<file path="src/rtl/pwm_pkg.sv">
// Shared constants and types for the multi-channel PWM generator.
package pwm_pkg;

  localparam int W_DEF    = 7;
  localparam int DT_W_DEF = 4;

  localparam logic MODE_EDGE   = 1'b0;
  localparam logic MODE_CENTER = 1'b1;

  localparam logic [W_DEF-1:0] PERIOD_RST = {W_DEF{1'b1}};

  typedef enum logic {
    DIR_UP   = 1'b0,
    DIR_DOWN = 1'b1
  } dir_e;

endpackage

</file>
<file path="src/rtl/pwm_deadtime.sv">
// Per-channel dead-time inserter: registers the raw compare result and
// blanks both complementary outputs for dt cycles after every raw edge.
module pwm_deadtime
  import pwm_pkg::*;
#(
  parameter int DT_W = DT_W_DEF
) (
  input  logic            clk,
  input  logic            reset,
  input  logic            en_q,
  input  logic            raw,
  input  logic [DT_W-1:0] dt,
  output logic            h,
  output logic            l
);

  logic            r_raw_q;
  logic [DT_W-1:0] r_dtc;
  logic            w_quiet;

  // raw register and dead-time counter; a toggle during dead time restarts it
  always_ff @(posedge clk or posedge reset) begin
    if (reset) begin
      r_raw_q <= 1'b0;
      r_dtc   <= {DT_W{1'b0}};
    end else if (!en_q) begin
      r_raw_q <= 1'b0;
      r_dtc   <= {DT_W{1'b0}};
    end else begin
      r_raw_q <= raw;
      if (raw != r_raw_q) begin
        r_dtc <= dt;
      end else if (r_dtc != {DT_W{1'b0}}) begin
        r_dtc <= r_dtc - {{(DT_W-1){1'b0}}, 1'b1};
      end else begin
        r_dtc <= r_dtc;
      end
    end
  end

  assign w_quiet = (r_dtc == {DT_W{1'b0}});
  assign h       = en_q &  r_raw_q & w_quiet;
  assign l       = en_q & ~r_raw_q & w_quiet;

endmodule

</file>
<file path="src/rtl/pwm_multi.sv">
// Multi-channel PWM: shared edge/center-aligned period counter, shadowed
// period/duty/mode registers, per-channel compare and dead-time pairs.
module pwm_multi
  import pwm_pkg::*;
#(
  parameter int CH   = 2,
  parameter int W    = W_DEF,
  parameter int DT_W = DT_W_DEF
) (
  input  logic            clk,
  input  logic            reset,
  input  logic            en,
  input  logic            mode,
  input  logic [W-1:0]    period,
  input  logic [CH*W-1:0] duty,
  input  logic [DT_W-1:0] dt,
  output logic [CH-1:0]   pwm_h,
  output logic [CH-1:0]   pwm_l,
  output logic            tick
);

  localparam logic [W-1:0] ONE  = W'(1);
  localparam logic [W-1:0] ZERO = {W{1'b0}};

  logic            r_en_q;
  logic [W-1:0]    r_cnt;
  dir_e            r_dir;
  logic [W-1:0]    r_period_sh;
  logic [CH*W-1:0] r_duty_sh;
  logic            r_mode_sh;
  logic            r_tick;

  logic [W-1:0]    w_cnt_nxt;
  dir_e            w_dir_nxt;
  logic            w_wrap;
  logic [CH-1:0]   w_cmp;

  // Wrap detection and counter/direction next state, all on shadow values
  always_comb begin
    w_cnt_nxt = r_cnt;
    w_dir_nxt = r_dir;
    w_wrap    = 1'b0;
    if (r_period_sh == ZERO) begin
      w_wrap = 1'b1;
    end else if (r_mode_sh == MODE_EDGE) begin
      w_wrap = (r_cnt == r_period_sh);
    end else begin
      w_wrap = (r_dir == DIR_DOWN) && (r_cnt == ONE);
    end
    case (r_dir)
      DIR_UP: begin
        w_cnt_nxt = r_cnt + ONE;
        if ((r_mode_sh == MODE_CENTER) && ((r_cnt + ONE) == r_period_sh)) begin
          w_dir_nxt = DIR_DOWN;
        end else begin
          w_dir_nxt = DIR_UP;
        end
      end
      DIR_DOWN: begin
        w_cnt_nxt = r_cnt - ONE;
        w_dir_nxt = DIR_DOWN;
      end
      default: begin
        w_cnt_nxt = ZERO;
        w_dir_nxt = DIR_UP;
      end
    endcase
  end

  // Counter, shadows and tick; shadows track inputs while stopped, else only on wrap
  always_ff @(posedge clk or posedge reset) begin
    if (reset) begin
      r_en_q      <= 1'b0;
      r_cnt       <= ZERO;
      r_dir       <= DIR_UP;
      r_period_sh <= {W{1'b1}};
      r_duty_sh   <= {(CH*W){1'b0}};
      r_mode_sh   <= MODE_EDGE;
      r_tick      <= 1'b0;
    end else begin
      r_en_q <= en;
      if (!r_en_q || w_wrap) begin
        r_cnt       <= ZERO;
        r_dir       <= DIR_UP;
        r_period_sh <= period;
        r_duty_sh   <= duty;
        r_mode_sh   <= mode;
        r_tick      <= r_en_q;
      end else begin
        r_cnt  <= w_cnt_nxt;
        r_dir  <= w_dir_nxt;
        r_tick <= 1'b0;
      end
    end
  end

  assign tick = r_tick;

  for (genvar g = 0; g < CH; g++) begin : g_ch
    assign w_cmp[g] = (r_cnt < r_duty_sh[g*W +: W]);

    pwm_deadtime #(
      .DT_W(DT_W)
    ) u_dt (
      .clk   (clk),
      .reset (reset),
      .en_q  (r_en_q),
      .raw   (w_cmp[g]),
      .dt    (dt),
      .h     (pwm_h[g]),
      .l     (pwm_l[g])
    );
  end

endmodule
</file>
<file path="config.mk">
export PLATFORM = asap7
export DESIGN_NAME = pwm_multi
export DESIGN_NICKNAME = d
export VERILOG_FILES = /design/src/rtl/pwm_pkg.sv /design/src/rtl/pwm_deadtime.sv /design/src/rtl/pwm_multi.sv
export SDC_FILE = /design/constraint.sdc
export NUM_CORES = 1
export LEC_CHECK = 0
export BUFFER_PORTS_ARGS = -buffer_cell BUFx2_ASAP7_75t_R
export CAP_MARGIN = 20
export CORE_MARGIN = 1
export CORE_UTILIZATION = 63
export CORNER = WC
export CTS_CLUSTER_SIZE = 16
export DETAILED_ROUTE_END_ITERATION = 8
export GPL_ROUTABILITY_DRIVEN = 0
export PLACE_DENSITY = 0.87
export SYNTH_ARGS = -nofsm -noshare
export SYNTH_HDL_FRONTEND = slang
export SYNTH_HIERARCHICAL = 1
export SYNTH_MINIMUM_KEEP_SIZE = 0
export SYNTH_SLANG_ARGS = --single-unit
</file>
<file path="constraint.sdc">
# times in ps, capacitances in fF
create_clock -name clk -period 905 [get_ports clk]
set_input_delay 135.75 -clock clk [delete_from_list [all_inputs] [get_ports clk]]
set_output_delay 135.75 -clock clk [all_outputs]
set_load 2 [all_outputs]
</file>
# After elaboration in Yosys (flattened, before gate mapping)
# Cells that the tools add are included.
dict set report totals {
  reg_bits 42
  out_inout_bits 5
  elab_cells 60
}
dict set report classes {
  n_addsub 4
  order_cmp 2
  eq_ne 7
  muxes 16
  bitwise 11
  reduce_logical 9
}
# cell n
set ops {}
lappend ops {{$mux 4} 6}
lappend ops {{$eq 7x7->1} 2}
lappend ops {{$lt 7x7->1} 2}
lappend ops {{$pmux 7 s2} 1}
lappend ops {{$and 1x1->1} 8}
lappend ops {{$logic_not 4->1} 2}
lappend ops {{$reduce_bool 4->1} 2}
lappend ops {{$sub 4x1->4 const B} 2}
lappend ops {{$add 7x1->7 const B} 1}
lappend ops {{$eq 7x1->1 const B} 1}
lappend ops {{$logic_not 7->1} 1}
lappend ops {{$mux 1} 7}
lappend ops {{$mux 7} 1}
lappend ops {{$sub 7x1->7 const B} 1}
lappend ops {{$ne 3x1->1 const B} 2}
lappend ops {{$not 1->1} 3}
lappend ops {{$logic_and 1x1->1} 2}
lappend ops {{$ne 1x1->1} 2}
lappend ops {{$pmux 1 s2} 1}
lappend ops {{$logic_not 1->1} 1}
lappend ops {{$logic_or 1x1->1} 1}

# Depth between registers and ports, before layout
# Gate-level depths: netlist of run 1.
dict set report logic_depth {
  word_depth 6
  ltp_mapped 9
  depth_no_buf 8
}

# Modules after synthesis
# The synthesis of run 1 kept the hierarchy.
# mod instances cells_each area_each_um2 seq_area_each_um2
set by_module_without_submodules {}
lappend by_module_without_submodules {pwm_multi 1 210 28.737 12.131}
lappend by_module_without_submodules {pwm_deadtime 2 33 4.564 1.895}

# Least setup slack after synthesis of run 1
# OpenSTA, ideal clock, no wires.
dict set report synth_path {
  kind {register -> register}
  start {register r_cnt[3]}
  end {register g_ch[1].u_dt.r_dtc[2]}
  setup_ps 35.0
  t_arrival_ps 471.9
  required_time_ps 870.0
  slack_ps 398.1
  stages_incl_launch_ff 10
  n_path_buf 1
  period_less_slack_ps 506.9
  path_cell_list {DFFASRHQNx1 BUFx2 INVx1 OA211x2 AO21x1 AO221x1 NAND2x1 XOR2x1 OA21x2 OA31x2}
}
dict set report synth_between {
  elab_chain_len 4
  word_cells_on_any_way 5
}
# item line_no
set synth_rtl {}
lappend synth_rtl {{start, declared} pwm_multi.sv:26} ;# logic [W-1:0] r_cnt;
lappend synth_rtl {{start signal, assigned} pwm_multi.sv:90} ;# r_cnt <= w_cnt_nxt;
lappend synth_rtl {{$lt 7x7->1 *} pwm_multi.sv:100} ;# assign w_cmp[g] = (r_cnt < r_duty_sh[g*W +: W]);
lappend synth_rtl {{net w_cmp[1]} pwm_multi.sv:36} ;# logic [CH-1:0] w_cmp;
lappend synth_rtl {{$ne 1x1->1 *} pwm_deadtime.sv:31} ;# if (raw != r_raw_q) begin
lappend synth_rtl {{$mux 4} pwm_deadtime.sv:31}
lappend synth_rtl {{$mux 4} pwm_deadtime.sv:26} ;# end else if (!en_q) begin
lappend synth_rtl {{end signal, assigned} pwm_deadtime.sv:25} ;# r_dtc <= {DT_W{1'b0}};
lappend synth_rtl {{end signal, assigned} pwm_deadtime.sv:28} ;# r_dtc <= {DT_W{1'b0}};
lappend synth_rtl {{end signal, assigned} pwm_deadtime.sv:32} ;# r_dtc <= dt;
lappend synth_rtl {{end, declared} pwm_deadtime.sv:18} ;# logic [DT_W-1:0] r_dtc;
# Mark *: on every way through the listed nets, which the timed path passes. The rest lies on a longest branch.
# A chain may end at the register's enable or synchronous reset.

# Final worst setup path of run 1
dict set report layout_path {
  start {register r_cnt[2]}
  end {register r_dir}
}
dict set report layout_between {
  elab_chain_len 6
  word_cells_on_any_way 12
}
# item line_no
set layout_rtl {}
lappend layout_rtl {{$add 7x1->7 or $eq 7x1->1 (tied branches)} {pwm_multi.sv:53, pwm_multi.sv:48}}
lappend layout_rtl {{$eq 7x7->1 or $logic_and 1x1->1 (tied branches)} {pwm_multi.sv:53, pwm_multi.sv:48}}
lappend layout_rtl {{$logic_and 1x1->1 or $mux 1 (tied branches)} {pwm_multi.sv:53, pwm_multi.sv:45}}
lappend layout_rtl {{$mux 1 (on tied branches)} {pwm_multi.sv:53, pwm_multi.sv:43}}
lappend layout_rtl {{$pmux 1 s2 or $logic_or 1x1->1 (tied branches)} {pwm_multi.sv:50, pwm_multi.sv:82}}
lappend layout_rtl {{$mux 1 *} pwm_multi.sv:82} ;# if (!r_en_q || w_wrap) begin
lappend layout_rtl {{end signal, assigned} pwm_multi.sv:91} ;# r_dir <= w_dir_nxt;
lappend layout_rtl {{end, declared} pwm_multi.sv:27} ;# dir_e r_dir;
# Every way passes the cells marked *; elsewhere a longest branch is shown, timed or not.

==> results by group, run 1 <==
GRT
  – Global-route wire length before repair: 1.147 mm
  – Total grt overflow: 0
  – GRT Total Usage: 0.09190
  – Number of global-route vias before repair: 2506
  – Largest net degree at the start of global routing: 33

Placement
  – Placed insts: 393
  – Dpl cell area: 42.69 sq um
  – Detail Placement HPWL: 520.7 um
  – Worst slack, placed: 355.7 ps
  – Buffers on Ports: 33

Clock tree
  – CTS tree: built
  – Clock transition at path regs: 59 ps
  – Post-cts repair resize count: 0
  – Root Buffer: BUFx2
  – Clock latency on the worst-skew pair: 82 ps
  – CTS max path bufs: 2
  – TritonCTS buffer count: 5
  – Post-CTS setup buffers: 0
  – Hold-fix buffers, CTS: 0
  – H-tree depth: 2
  – CTS sink count: 42

Drt
  – Via count: 2679
  – DRC: 0
  – Wirelength per Cell: 1.731 um
  – Vias/cell: 6.681
  – DRT Wirelength: 694 um
  – Initial detailed-routing violation count: 50
  – Post-route ant nets: 0
  – First drt pass iteration count: 4

Final layout
  – Proportion of layout cells with a drive suffix above 1: 0.2667
  – Final net count: 373
  – Layout Cells excl Fill: 401
  – Area Growth Syn to Fin: 14.90%
  – ANT cells: 0
  – Commonest cells after routing, fill and taps aside: INVx1, DFFASRHQNx1, TIEHIx1
  – Fillers: 310
  – Fin area: 43.51 sq um

Logic synthesis
  – Post-Syn Area: 37.86 sq um
  – Area fraction of the dominant cell type after synthesis: 0.4205
  – Top_reg_cell synth: DFFASRHQNx1
  – Asr flop ratio synth: 1.000
  – Synth Instances: 276
  – Sequential fraction of the synthesis area: 0.4205
  – Ranking of synthesized cells by area: DFFASRHQNx1, AO21x1, AND3x1, XNOR2x2, INVx1
  – Yosys top cell by area: DFFASRHQNx1
  – #FFs+latches synth: 42
  – Count of cell types in the netlist: 33
  – Syn Area/Cell: 0.1372 sq um
  – Yosys warns: 34

Critical path
  – CP Launch Type: flip-flop
  – WP data required: 982 ps
  – CP Max Fanout: 27
  – Setup Crit Path Kind: flip-flop to flip-flop
  – FF-to-FF path depth: 6
  – CP endpoint kind: flip-flop
  – Critical Path AT: 640 ps

Floorplanning
  – Row count: 28
  – Die width: 9.752 um
  – Die height: 9.752 um
  – Initial Util: 0.6486
  – Core footprint: 58.38 sq um
  – Ports: 34
  – Die Area: 95.10 sq um

Min path
  – Min-delay worst type: primary input to flip-flop
  – Hold Path Cell Cnt: 1

STA
  – Final slew viol count: 0
  – Minimum clock period: 562.4 ps
  – Fin. Hold Viols: 0
  – RSZ-0062 raised after global routing: no
  – Tcrit/Tclk final: 0.6214
  – Worst clock skew: 9.134 ps
  – Worst rel slew slack: 0.2338
  – Final setup TNS: 0 ps
  – Max Clk Rate: 1778 MHz
  – Setup violations, final: 0
  – Tightest Pin Transition: 245.2 ps
  – Final worst slack: 342.6 ps

Power
  – P_leak: 398.3 nW
  – Pwr Density: 2322 nW/um^2
  – Overall power: 0.1010 mW
  – Peak supply drop: 0.6021 mV

Outcome
  – Outcome: complete, no violations

Job
  – Max cap viols: 0
==> synth_stat cells (all sizes together), types with 6 or more instances <==
library cell	instances
DFFASRHQN	42
OR3	7
OA21	6
AND2	16
AOI21	9
NAND2	10
BUF	13
AND4	8
OA211	6
XNOR2	18
AO21	35
INV	44
AND3	30
==> path summary, 6_finish.rpt <==
kind | startpoint | end | slack (ps)
worst max register to register | r_cnt[2]$_DFF_PP0_ | r_dir$_DFF_PP0_ | 343
worst max-delay path | r_cnt[2]$_DFF_PP0_ | r_dir$_DFF_PP0_ | 343
max in group asynchronous | reset | r_period_sh[2]$_DFFE_PP1P_ | 686
worst min-delay path | en | r_en_q$_DFF_PP0_ | 43
min in group asynchronous | reset | g_ch[1].u_dt/r_dtc[2]$_DFFE_PP0P_ | 61
worst min register to register | r_en_q$_DFF_PP0_ | tick$_DFF_PP0_ | 90
==> area by class of cell <==
| type | count | area (sq um) | share of cell area |
|---|---|---|---|
| tie | 42 | 1.837 | 0.04223 |
| tap | 56 | 1.633 | 0.03753 |
| clock buffer | 8 | 0.8165 | 0.01877 |
| inverter | 44 | 1.954 | 0.04491 |
| multi-input combinational | 174 | 18.79 | 0.4320 |
| sequential | 42 | 15.92 | 0.3660 |
| timing repair buffer | 35 | 2.552 | 0.05865 |
==> state kept, by name, summed over array words and instances, names as in the netlist <==
signal	cells
tick	1
r_en_q	1
r_period_sh	7
r_cnt	7
g_ch.u_dt/r_dtc	8
g_ch.u_dt/r_raw_q	2
r_mode_sh	1
r_duty_sh	14
r_dir	1
==> cells by family (layout without fill, tap and decap cells) <==
kind of cell / count (synthesis) / count (layout) / synth area share
adder cells (fa/ha/maj): 1 / 1 / 0.003466
AND/OR/NAND/NOR: 81 / 81 / 0.1968
buffers and inverters: 57 / 87 / 0.07971
flip-flops: 42 / 42 / 0.4205
AO/OA/AOI/OAI: 72 / 72 / 0.2091
other: 3 / 42 / 0.003466
XOR/XNOR: 20 / 20 / 0.08702
==> metal layers <==
layer	part of all wire	up-vias	wire [um]	global-route usage
M7	0	-	0	0
M6	0	0	0	0
M5	0.024	0	17	0.02507
M4	0.097	17	67	0.02826
M3	0.53	176	371	0.1929
M2	0.34	1472	237	0.2002
M1	-	1014	-	-
==> report_power, final <==
part / internal (mW) / switching, mW / leakage (nW)
registers: 0.0376 / 0.00591 / 93.6
logic: 0.0167 / 0.0152 / 291
clock network: 0.0118 / 0.0134 / 13.2
==> critical path, stage by stage (launching register included) <==
cell         delay, ps
DFFASRHQNx1        164
AND4x1              77
AND5x1              67
AOI211x1            26
BUFx2               81
OA211x2             84
OA211x2             57
==> through the flow <==
step / utilization / hold slack, ps
floorplan: - / 83.39
global placement: 0.7313 / 91.69
detailed placement: 0.7313 / 93.06
CTS: 0.7453 / 43.38
global route: 0.7453 / 38.93
finish: 0.7453 / 43.43
Power figures use the tool's default switching activity.
==> run 2, diff against run 1 <==
--- a/config.mk
+++ b/config.mk
@@ -5,15 +5,16 @@
 export SDC_FILE = /design/constraint.sdc
 export NUM_CORES = 1
 export LEC_CHECK = 0
+export ABC_AREA = 1
 export BUFFER_PORTS_ARGS = -buffer_cell BUFx2_ASAP7_75t_R
 export CAP_MARGIN = 20
 export CORE_MARGIN = 1
-export CORE_UTILIZATION = 63
+export CORE_UTILIZATION = 61
 export CORNER = WC
 export CTS_CLUSTER_SIZE = 16
 export DETAILED_ROUTE_END_ITERATION = 8
 export GPL_ROUTABILITY_DRIVEN = 0
-export PLACE_DENSITY = 0.87
+export PLACE_DENSITY = 0.83
 export SYNTH_ARGS = -nofsm -noshare
 export SYNTH_HDL_FRONTEND = slang
 export SYNTH_HIERARCHICAL = 1
==> constraint.sdc (replaced) <==
# times in ps, capacitances in fF
create_clock -name clk -period 580 [get_ports clk]
set_input_delay 87 -clock clk [delete_from_list [all_inputs] [get_ports clk]]
set_output_delay 87 -clock clk [all_outputs]
set_load 2 [all_outputs]
==> results by group, run 2 <==
Drt
  – DRC: 0 (unchanged)
  – Post-route ant nets: 0 (unchanged)
  – Initial detailed-routing violation count: 54 (+8.0%)
  – Vias/cell: 6.368 (-4.7%)
  – Wirelength per Cell: 1.665 um (-3.8%)
  – Via count: 3044 (+14%)
  – DRT Wirelength: 796 um (+15%)
  – First drt pass iteration count: 4 (unchanged)

Logic synthesis
  – Area fraction of the dominant cell type after synthesis: 0.3134 (-0.1071)
  – Yosys warns: 34 (unchanged)
  – Top_reg_cell synth: DFFASRHQNx1
  – Synth Instances: 333 (+21%)
  – Synth top cells by count: DFFASRHQNx1, INVx1, OAI21x1
  – Most common cell in the netlist: DFFASRHQNx1
  – Count of cell types in the netlist: 33 (unchanged)
  – Post-Syn Area: 50.80 sq um (+34%)
  – Syn Area/Cell: 0.1525 sq um (+11%)
  – Post-synthesis xor/xnor area fraction: 0.07750 (-0.009526)
  – Main combinational cell family by area after synthesis: simple AND/OR/NAND/NOR gates
  – Asr flop ratio synth: 1.000 (unchanged)
  – Sequential fraction of the synthesis area: 0.3134 (-0.1071)
  – Simple-Gate Fraction of Synth Area: 0.3674 (+0.1706)
  – Compound-Gate Fraction of Synth Area: 0.1627 (-0.04634)
  – Adder-cell share of the synthesized area: 0 (-0.003466)
  – Ranking of synthesized cells by area: DFFASRHQNx1, NAND3x2, OAI21x1, NAND2x2, NOR2x1
  – Yosys top cell by area: DFFASRHQNx1
  – #FFs+latches synth: 42 (unchanged)

Placement
  – Detail Placement HPWL: 648.7 um (+25%)
  – Buffers on Ports: 33 (unchanged)

Critical path
  – Setup crit end: r_period_sh[4]$_DFFE_PP1P_
  – CP Launch Type: flip-flop
  – Critical Path AT: 585 ps (-54 ps)
  – CP Max Fanout: 8 (-70%)
  – Setup Crit Path Kind: flip-flop to flip-flop
  – R2R Setup Slk: 51 ps (-291 ps)
  – FF-to-FF path depth: 8 (+2)
  – CP endpoint kind: flip-flop
  – Reg-to-reg endpoint: r_period_sh[4]$_DFFE_PP1P_
  – Worst reg2reg startpoint: r_cnt[2]$_DFF_PP0_
  – CP startpoint: r_cnt[2]$_DFF_PP0_
  – WP data required: 637 ps (-346 ps)

Floorplanning
  – Core footprint: 80.83 sq um (+38%)
  – Ports: 34 (unchanged)
  – Initial Util: 0.6284 (-0.02017)
  – Die height: 11.13 um (+14%)
  – Die width: 11.13 um (+14%)
  – Die Area: 123.8 sq um (+30%)
  – Row count: 33 (+18%)

STA
  – Final setup TNS: 0 ps (unchanged)
  – Worst rel slew slack: 0.2308 (-0.002974)
  – RSZ-0062 raised after global routing: no
  – Minimum clock period: 528.8 ps (-33.57 ps)
  – Max Clk Rate: 1891 MHz (+6.3%)
  – Tcrit/Tclk final: 0.9118 (+0.2903)
  – Fin. Hold Viols: 0 (unchanged)
  – Final slew viol count: 0 (unchanged)
  – Tightest Pin Transition: 246.1 ps (+0.9517 ps)
  – Worst clock skew: 10.47 ps (+1.333 ps)
  – Hold slack: 9.390 ps (-34.04 ps)
  – Setup violations, final: 0 (unchanged)

GRT
  – Total grt overflow: 0 (unchanged)
  – Largest net degree at the start of global routing: 33 (unchanged)
  – Number of global-route vias before repair: 2928 (+17%)
  – Global-route wire length before repair: 1.361 mm (+19%)
  – GRT Total Usage: 0.08438 (-0.007520)

Clock tree
  – Clock transition at path regs: 65 ps (+6 ps)
  – H-tree depth: 2 (unchanged)
  – CTS sink count: 42 (unchanged)
  – Clock latency on the worst-skew pair: 83 ps (+2 ps)
  – Root Buffer: BUFx2
  – CTS max path bufs: 2 (unchanged)
  – CTS tree: built
  – TritonCTS buffer count: 5 (unchanged)
  – Post-cts repair resize count: 0 (unchanged)

Final layout
  – ANT cells: 0 (unchanged)
  – Regs by FF count: r_duty_sh (14), g_ch.u_dt/r_dtc (8)
  – Area Growth Syn to Fin: 11.62%
  – Max reg flops: 14 (unchanged)
  – Final net count: 440 (+18%)
  – Proportion of layout cells with a drive suffix above 1: 0.3325 (+0.06586)
  – Fillers: 399 (+29%)
  – Reg with most FFs: r_duty_sh
  – Commonest cells after routing, fill and taps aside: BUFx2, DFFASRHQNx1, TIEHIx1
  – Most common library cell in the layout ignoring fill and taps: BUFx2

Power
  – Peak supply drop: 1.109 mV (+84%)
  – P_leak: 491.4 nW (+23%)
  – Overall power: 0.1921 mW (+90%)
  – Pwr Density: 3389 nW/um^2 (+46%)

Min path
  – Min-delay worst type: primary input to asynchronous set/reset pin

Outcome
  – Outcome: complete, no violations

Job
  – Max cap viols: 0 (unchanged)
[run 2: cell types whose count changed after synthesis, sizes merged, moves of 6 or more]
| cell | change |
|---|---|
| NAND2 | +30 |
| AND3 | -23 |
| XOR2 | +15 |
| OA211 | -6 |
| AO21 | -32 |
| AOI21 | +11 |
| XNOR2 | -11 |
| OAI21 | +33 |
| NAND3 | +28 |
| NOR2 | +32 |
[run 2: cells by family after synthesis]
family / count (synthesis)
buffers and inverters: 58
DFF: 42
and+or+nand+nor: 136
xor gates and xnor gates: 24
AOI/OAI and AO/OA: 70
other: 3
[run 2: per-stage QoR]
stage	std cells	utilization	worst slack (ps)	instance area, sq um
6_report	478	0.7015	51.16	56.70
5_1_grt	478	0.7015	33.17	56.70
4_1_cts	478	0.7015	50.10	56.70
3_5_place_dp	469	0.6932	60.12	56.03
3_3_place_gp	469	0.6932	59.91	56.03
2_1_floorplan	372	-	119.6	52.50
[run 2: worst min path at each step]
| stage | from | end | slack [ps] | depth (start not counted) |
|---|---|---|---|---|
| floorplan | en | r_en_q$_DFF_PP0_ | 68 | 0 |
| detailed placement | en | r_en_q$_DFF_PP0_ | 94 | 1 |
| finish | reset | g_ch[0].u_dt/r_dtc[3]$_DFFE_PP0P_ | 9 | 2 |
| CTS | reset | g_ch[0].u_dt/r_dtc[3]$_DFFE_PP0P_ | 9 | 2 |
| global route | reset | g_ch[0].u_dt/r_dtc[3]$_DFFE_PP0P_ | 3 | 2 |
| global placement | en | r_en_q$_DFF_PP0_ | 94 | 1 |
[run 2: layer usage]
metal	track usage	routed length, um	vias to the layer above
M6	0	0	0
M5	0.01662	24	0
M3	0.1733	409	129
M4	0.02155	60	28
M2	0.1982	300	1729
M7	0	0	-
M1	-	-	1158
[run 2: worst max-delay path: stages, from the launching register on]
cell and delay [ps]:
DFFASRHQNx1 160, XOR2x1 63, NOR2x1 40, NAND3x2 33, NOR2x2 26, NOR2x2 57, BUFx3 75, NAND3x1 23
NAND2x1 23
[run 2: power by group]
group	internal (mW)	total (mW)	switching, mW
clock network	0.00962	0.0325	0.0229
logic	0.0388	0.0898	0.0506
registers	0.0605	0.0698	0.00919
total	0.109	0.192	0.0827
[run 2: final cells by class]
| cell class | count | area (sq um) | area share |
|---|---|---|---|
| clock inverters | 2 | 0.1604 | 0.002828 |
| tie cells | 42 | 1.837 | 0.03240 |
| inverters | 42 | 1.910 | 0.03368 |
| multi-input cells | 230 | 30.87 | 0.5444 |
| repair buffers | 48 | 3.645 | 0.06428 |
| flip-flops and latches | 42 | 15.92 | 0.2808 |
| clock buffers | 6 | 0.4374 | 0.007714 |
| well taps | 66 | 1.925 | 0.03394 |
[run 2: repair_timing]
item / in CTS / in global routing
setup buffers: 0 / 0
endpoints found under the hold margin: 1 / 0
hold buffers: 1 / 0
==> run 3, diff against run 2 <==
--- a/config.mk
+++ b/config.mk
@@ -5,16 +5,15 @@
 export SDC_FILE = /design/constraint.sdc
 export NUM_CORES = 1
 export LEC_CHECK = 0
-export ABC_AREA = 1
 export BUFFER_PORTS_ARGS = -buffer_cell BUFx2_ASAP7_75t_R
 export CAP_MARGIN = 20
 export CORE_MARGIN = 1
-export CORE_UTILIZATION = 61
+export CORE_UTILIZATION = 59
 export CORNER = WC
 export CTS_CLUSTER_SIZE = 16
 export DETAILED_ROUTE_END_ITERATION = 8
 export GPL_ROUTABILITY_DRIVEN = 0
-export PLACE_DENSITY = 0.83
+export PLACE_DENSITY = 0.82
 export SYNTH_ARGS = -nofsm -noshare
 export SYNTH_HDL_FRONTEND = slang
 export SYNTH_HIERARCHICAL = 1
==> results by group, run 3 (same netlist as run 1, synthesis figures left out) <==
Floorplanning
  – Row count: 29 (-12%)
  – Ports: 34 (unchanged)
  – Die width: 10.01 um (-10%)
  – Die Area: 100.2 sq um (-19%)
  – Die height: 10.01 um (-10%)
  – Core footprint: 62.15 sq um (-23%)
  – Initial Util: 0.6092 (-0.01924)

Critical path
  – CP Max Fanout: 18 (+10)
  – Setup Crit Path Kind: flip-flop to output pin
  – Worst reg2reg startpoint: r_cnt[1]$_DFF_PP0_
  – Critical Path AT: 420 ps (-165 ps)
  – FF-to-FF path depth: 7 (-1)
  – CP endpoint kind: output pin
  – CP startpoint: r_en_q$_DFF_PP0_
  – CP Launch Type: flip-flop
  – R2R Setup Slk: 73 ps (+22 ps)
  – Reg-to-reg endpoint: r_duty_sh[5]$_DFFE_PP0P_
  – WP data required: 493 ps (-144 ps)

Clock tree
  – Post-CTS setup buffers: 0 (unchanged)
  – Root Buffer: BUFx2
  – CTS max path bufs: 2 (unchanged)
  – TritonCTS buffer count: 5 (unchanged)
  – CTS tree: built
  – CTS sink count: 42 (unchanged)
  – Clock transition at path regs: 59 ps (-6 ps)
  – Clock latency on the worst-skew pair: 82 ps (about the same)
  – H-tree depth: 2 (unchanged)

Final layout
  – Layout Cells excl Fill: 412 (-14%)
  – ANT cells: 0 (unchanged)
  – Commonest cells after routing, fill and taps aside: BUFx2, INVx1, DFFASRHQNx1, TIEHIx1, AO21x1
  – Final net count: 382 (-13%)
  – Proportion of layout cells with a drive suffix above 1: 0.2853 (-0.04721)
  – Regs by FF count: r_duty_sh (14), g_ch.u_dt/r_dtc (8)
  – Most common library cell in the layout ignoring fill and taps: BUFx2
  – Reg with most FFs: r_duty_sh
  – Layout Utilization: 0.7080 (+0.006473)
  – Max reg flops: 14 (unchanged)
  – Area Growth Syn to Fin: 16.21%

GRT
  – Largest net degree at the start of global routing: 33 (unchanged)
  – GRT Total Usage: 0.08945 (+0.005072)
  – Number of global-route vias before repair: 2567 (-12%)
  – Total grt overflow: 0 (unchanged)
  – Global-route wire length before repair: 1.154 mm (-15%)

Drt
  – First drt pass iteration count: 4 (unchanged)
  – Wirelength per Cell: 1.658 um (-0.45%)
  – Post-route ant nets: 0 (unchanged)
  – Vias/cell: 6.575 (+3.3%)
  – DRC: 0 (unchanged)
  – Via count: 2709 (-11%)
  – Initial detailed-routing violation count: 104 (+93%)
  – DRT Wirelength: 683 um (-14%)

Min path
  – Min-delay worst type: primary input to asynchronous set/reset pin

Job
  – Max cap viols: 0 (unchanged)

STA
  – Tightest Pin Transition: 234.3 ps (-11.88 ps)
  – Minimum clock period: 507.5 ps (-21.36 ps)
  – Final slew viol count: 0 (unchanged)
  – Tcrit/Tclk final: 0.8750 (-0.03683)
  – RSZ-0062 raised after global routing: no
  – Fin. Hold Viols: 0 (unchanged)
  – Worst rel slew slack: 0.2680 (+0.03714)
  – Worst clock skew: 8.777 ps (-1.690 ps)
  – Setup violations, final: 0 (unchanged)
  – Final setup TNS: 0 ps (unchanged)
  – Max Clk Rate: 1971 MHz (+4.2%)

Placement
  – Buffers on Ports: 33 (unchanged)
  – Placed insts: 403 (-14%)
  – Detail Placement HPWL: 515.6 um (-21%)

Power
  – P_leak: 404.0 nW (-18%)
  – Pwr Density: 3424 nW/um^2 (+1.1%)
  – Peak supply drop: 1.170 mV (+5.5%)

Outcome
  – Outcome: complete, no violations
==> run 3: changes by cell type in the layout (fill, tap and decap cells not counted), moves of 9 or more <==
| cell | change |
|---|---|
| NAND3x2 | -19 |
| NAND2x1 | -10 |
| NOR2x1 | -27 |
| AO21x1 | +32 |
| AOI21x1 | -11 |
| AND3x1 | +24 |
| NAND2x2 | -20 |
| XNOR2x2 | +9 |
| NAND3x1 | -9 |
| OAI21x1 | -33 |
| XOR2x2 | -13 |
==> run 3: worst max-delay path, cell delays in order, from the launching register on <==
cell         delay, ps
DFFASRHQNx1        114
INVx2               67
AND5x1              86
AND2x2              38
BUFx2               30
==> run 3: through the flow <==
step                hold WS [ps]  area [sq um]  setup slack (ps)  total power [mW]
floorplan                  68.14         39.57             73.07            0.1113
global placement           92.35         43.35             92.41            0.1190
detailed placement         92.78         43.35             84.05            0.1196
CTS                        12.21         44.00             70.97            0.1502
global route               8.778         44.00             54.16            0.1557
finish                     12.58         44.00             72.53            0.1507
==> run 3: worst max path at each step <==
stage | endpoint | slack [ps]
after floorplan | g_ch[1].u_dt/r_dtc[2]$_DFFE_PP0P_ | 73
after global placement | g_ch[1].u_dt/r_dtc[2]$_DFFE_PP0P_ | 92
after detailed placement | r_duty_sh[5]$_DFFE_PP0P_ | 84
after CTS | pwm_l[0] | 71
after global routing | pwm_l[0] | 54
final | pwm_l[0] | 73
==> run 3: layout make-up <==
class	count	area [sq um]
repair buffers	44	3.222
flip-flops and latches	42	15.92
clock buffers	7	0.5103
well taps	58	1.691
multi-input cells	174	18.79
clock inverters	1	0.07290
inverters	44	1.954
tie cells	42	1.837
fillers	331	18.15
==> run 3: timing repair <==
item,4_1_cts,5_1_grt
resized for setup,0,0
hold endpoints to repair,1,0
hold buffers,1,0
==> run 3: power by group <==
part / switching (mW) / leakage (nW) / total, mW / internal, mW
clock network: 0.0219 / 7.66 / 0.0320 / 0.0101
logic: 0.0245 / 303 / 0.0517 / 0.0269
registers: 0.00820 / 93.6 / 0.0669 / 0.0587
==> run 3: layer usage <==
metal	up-vias	routed length (um)	global-route usage
M6	0	0	0
M3	189	332	0.1722
M2	1463	247	0.2150
M5	0	15	0.02000
M7	-	0	0
M4	23	88	0.03020
M1	1034	-	-
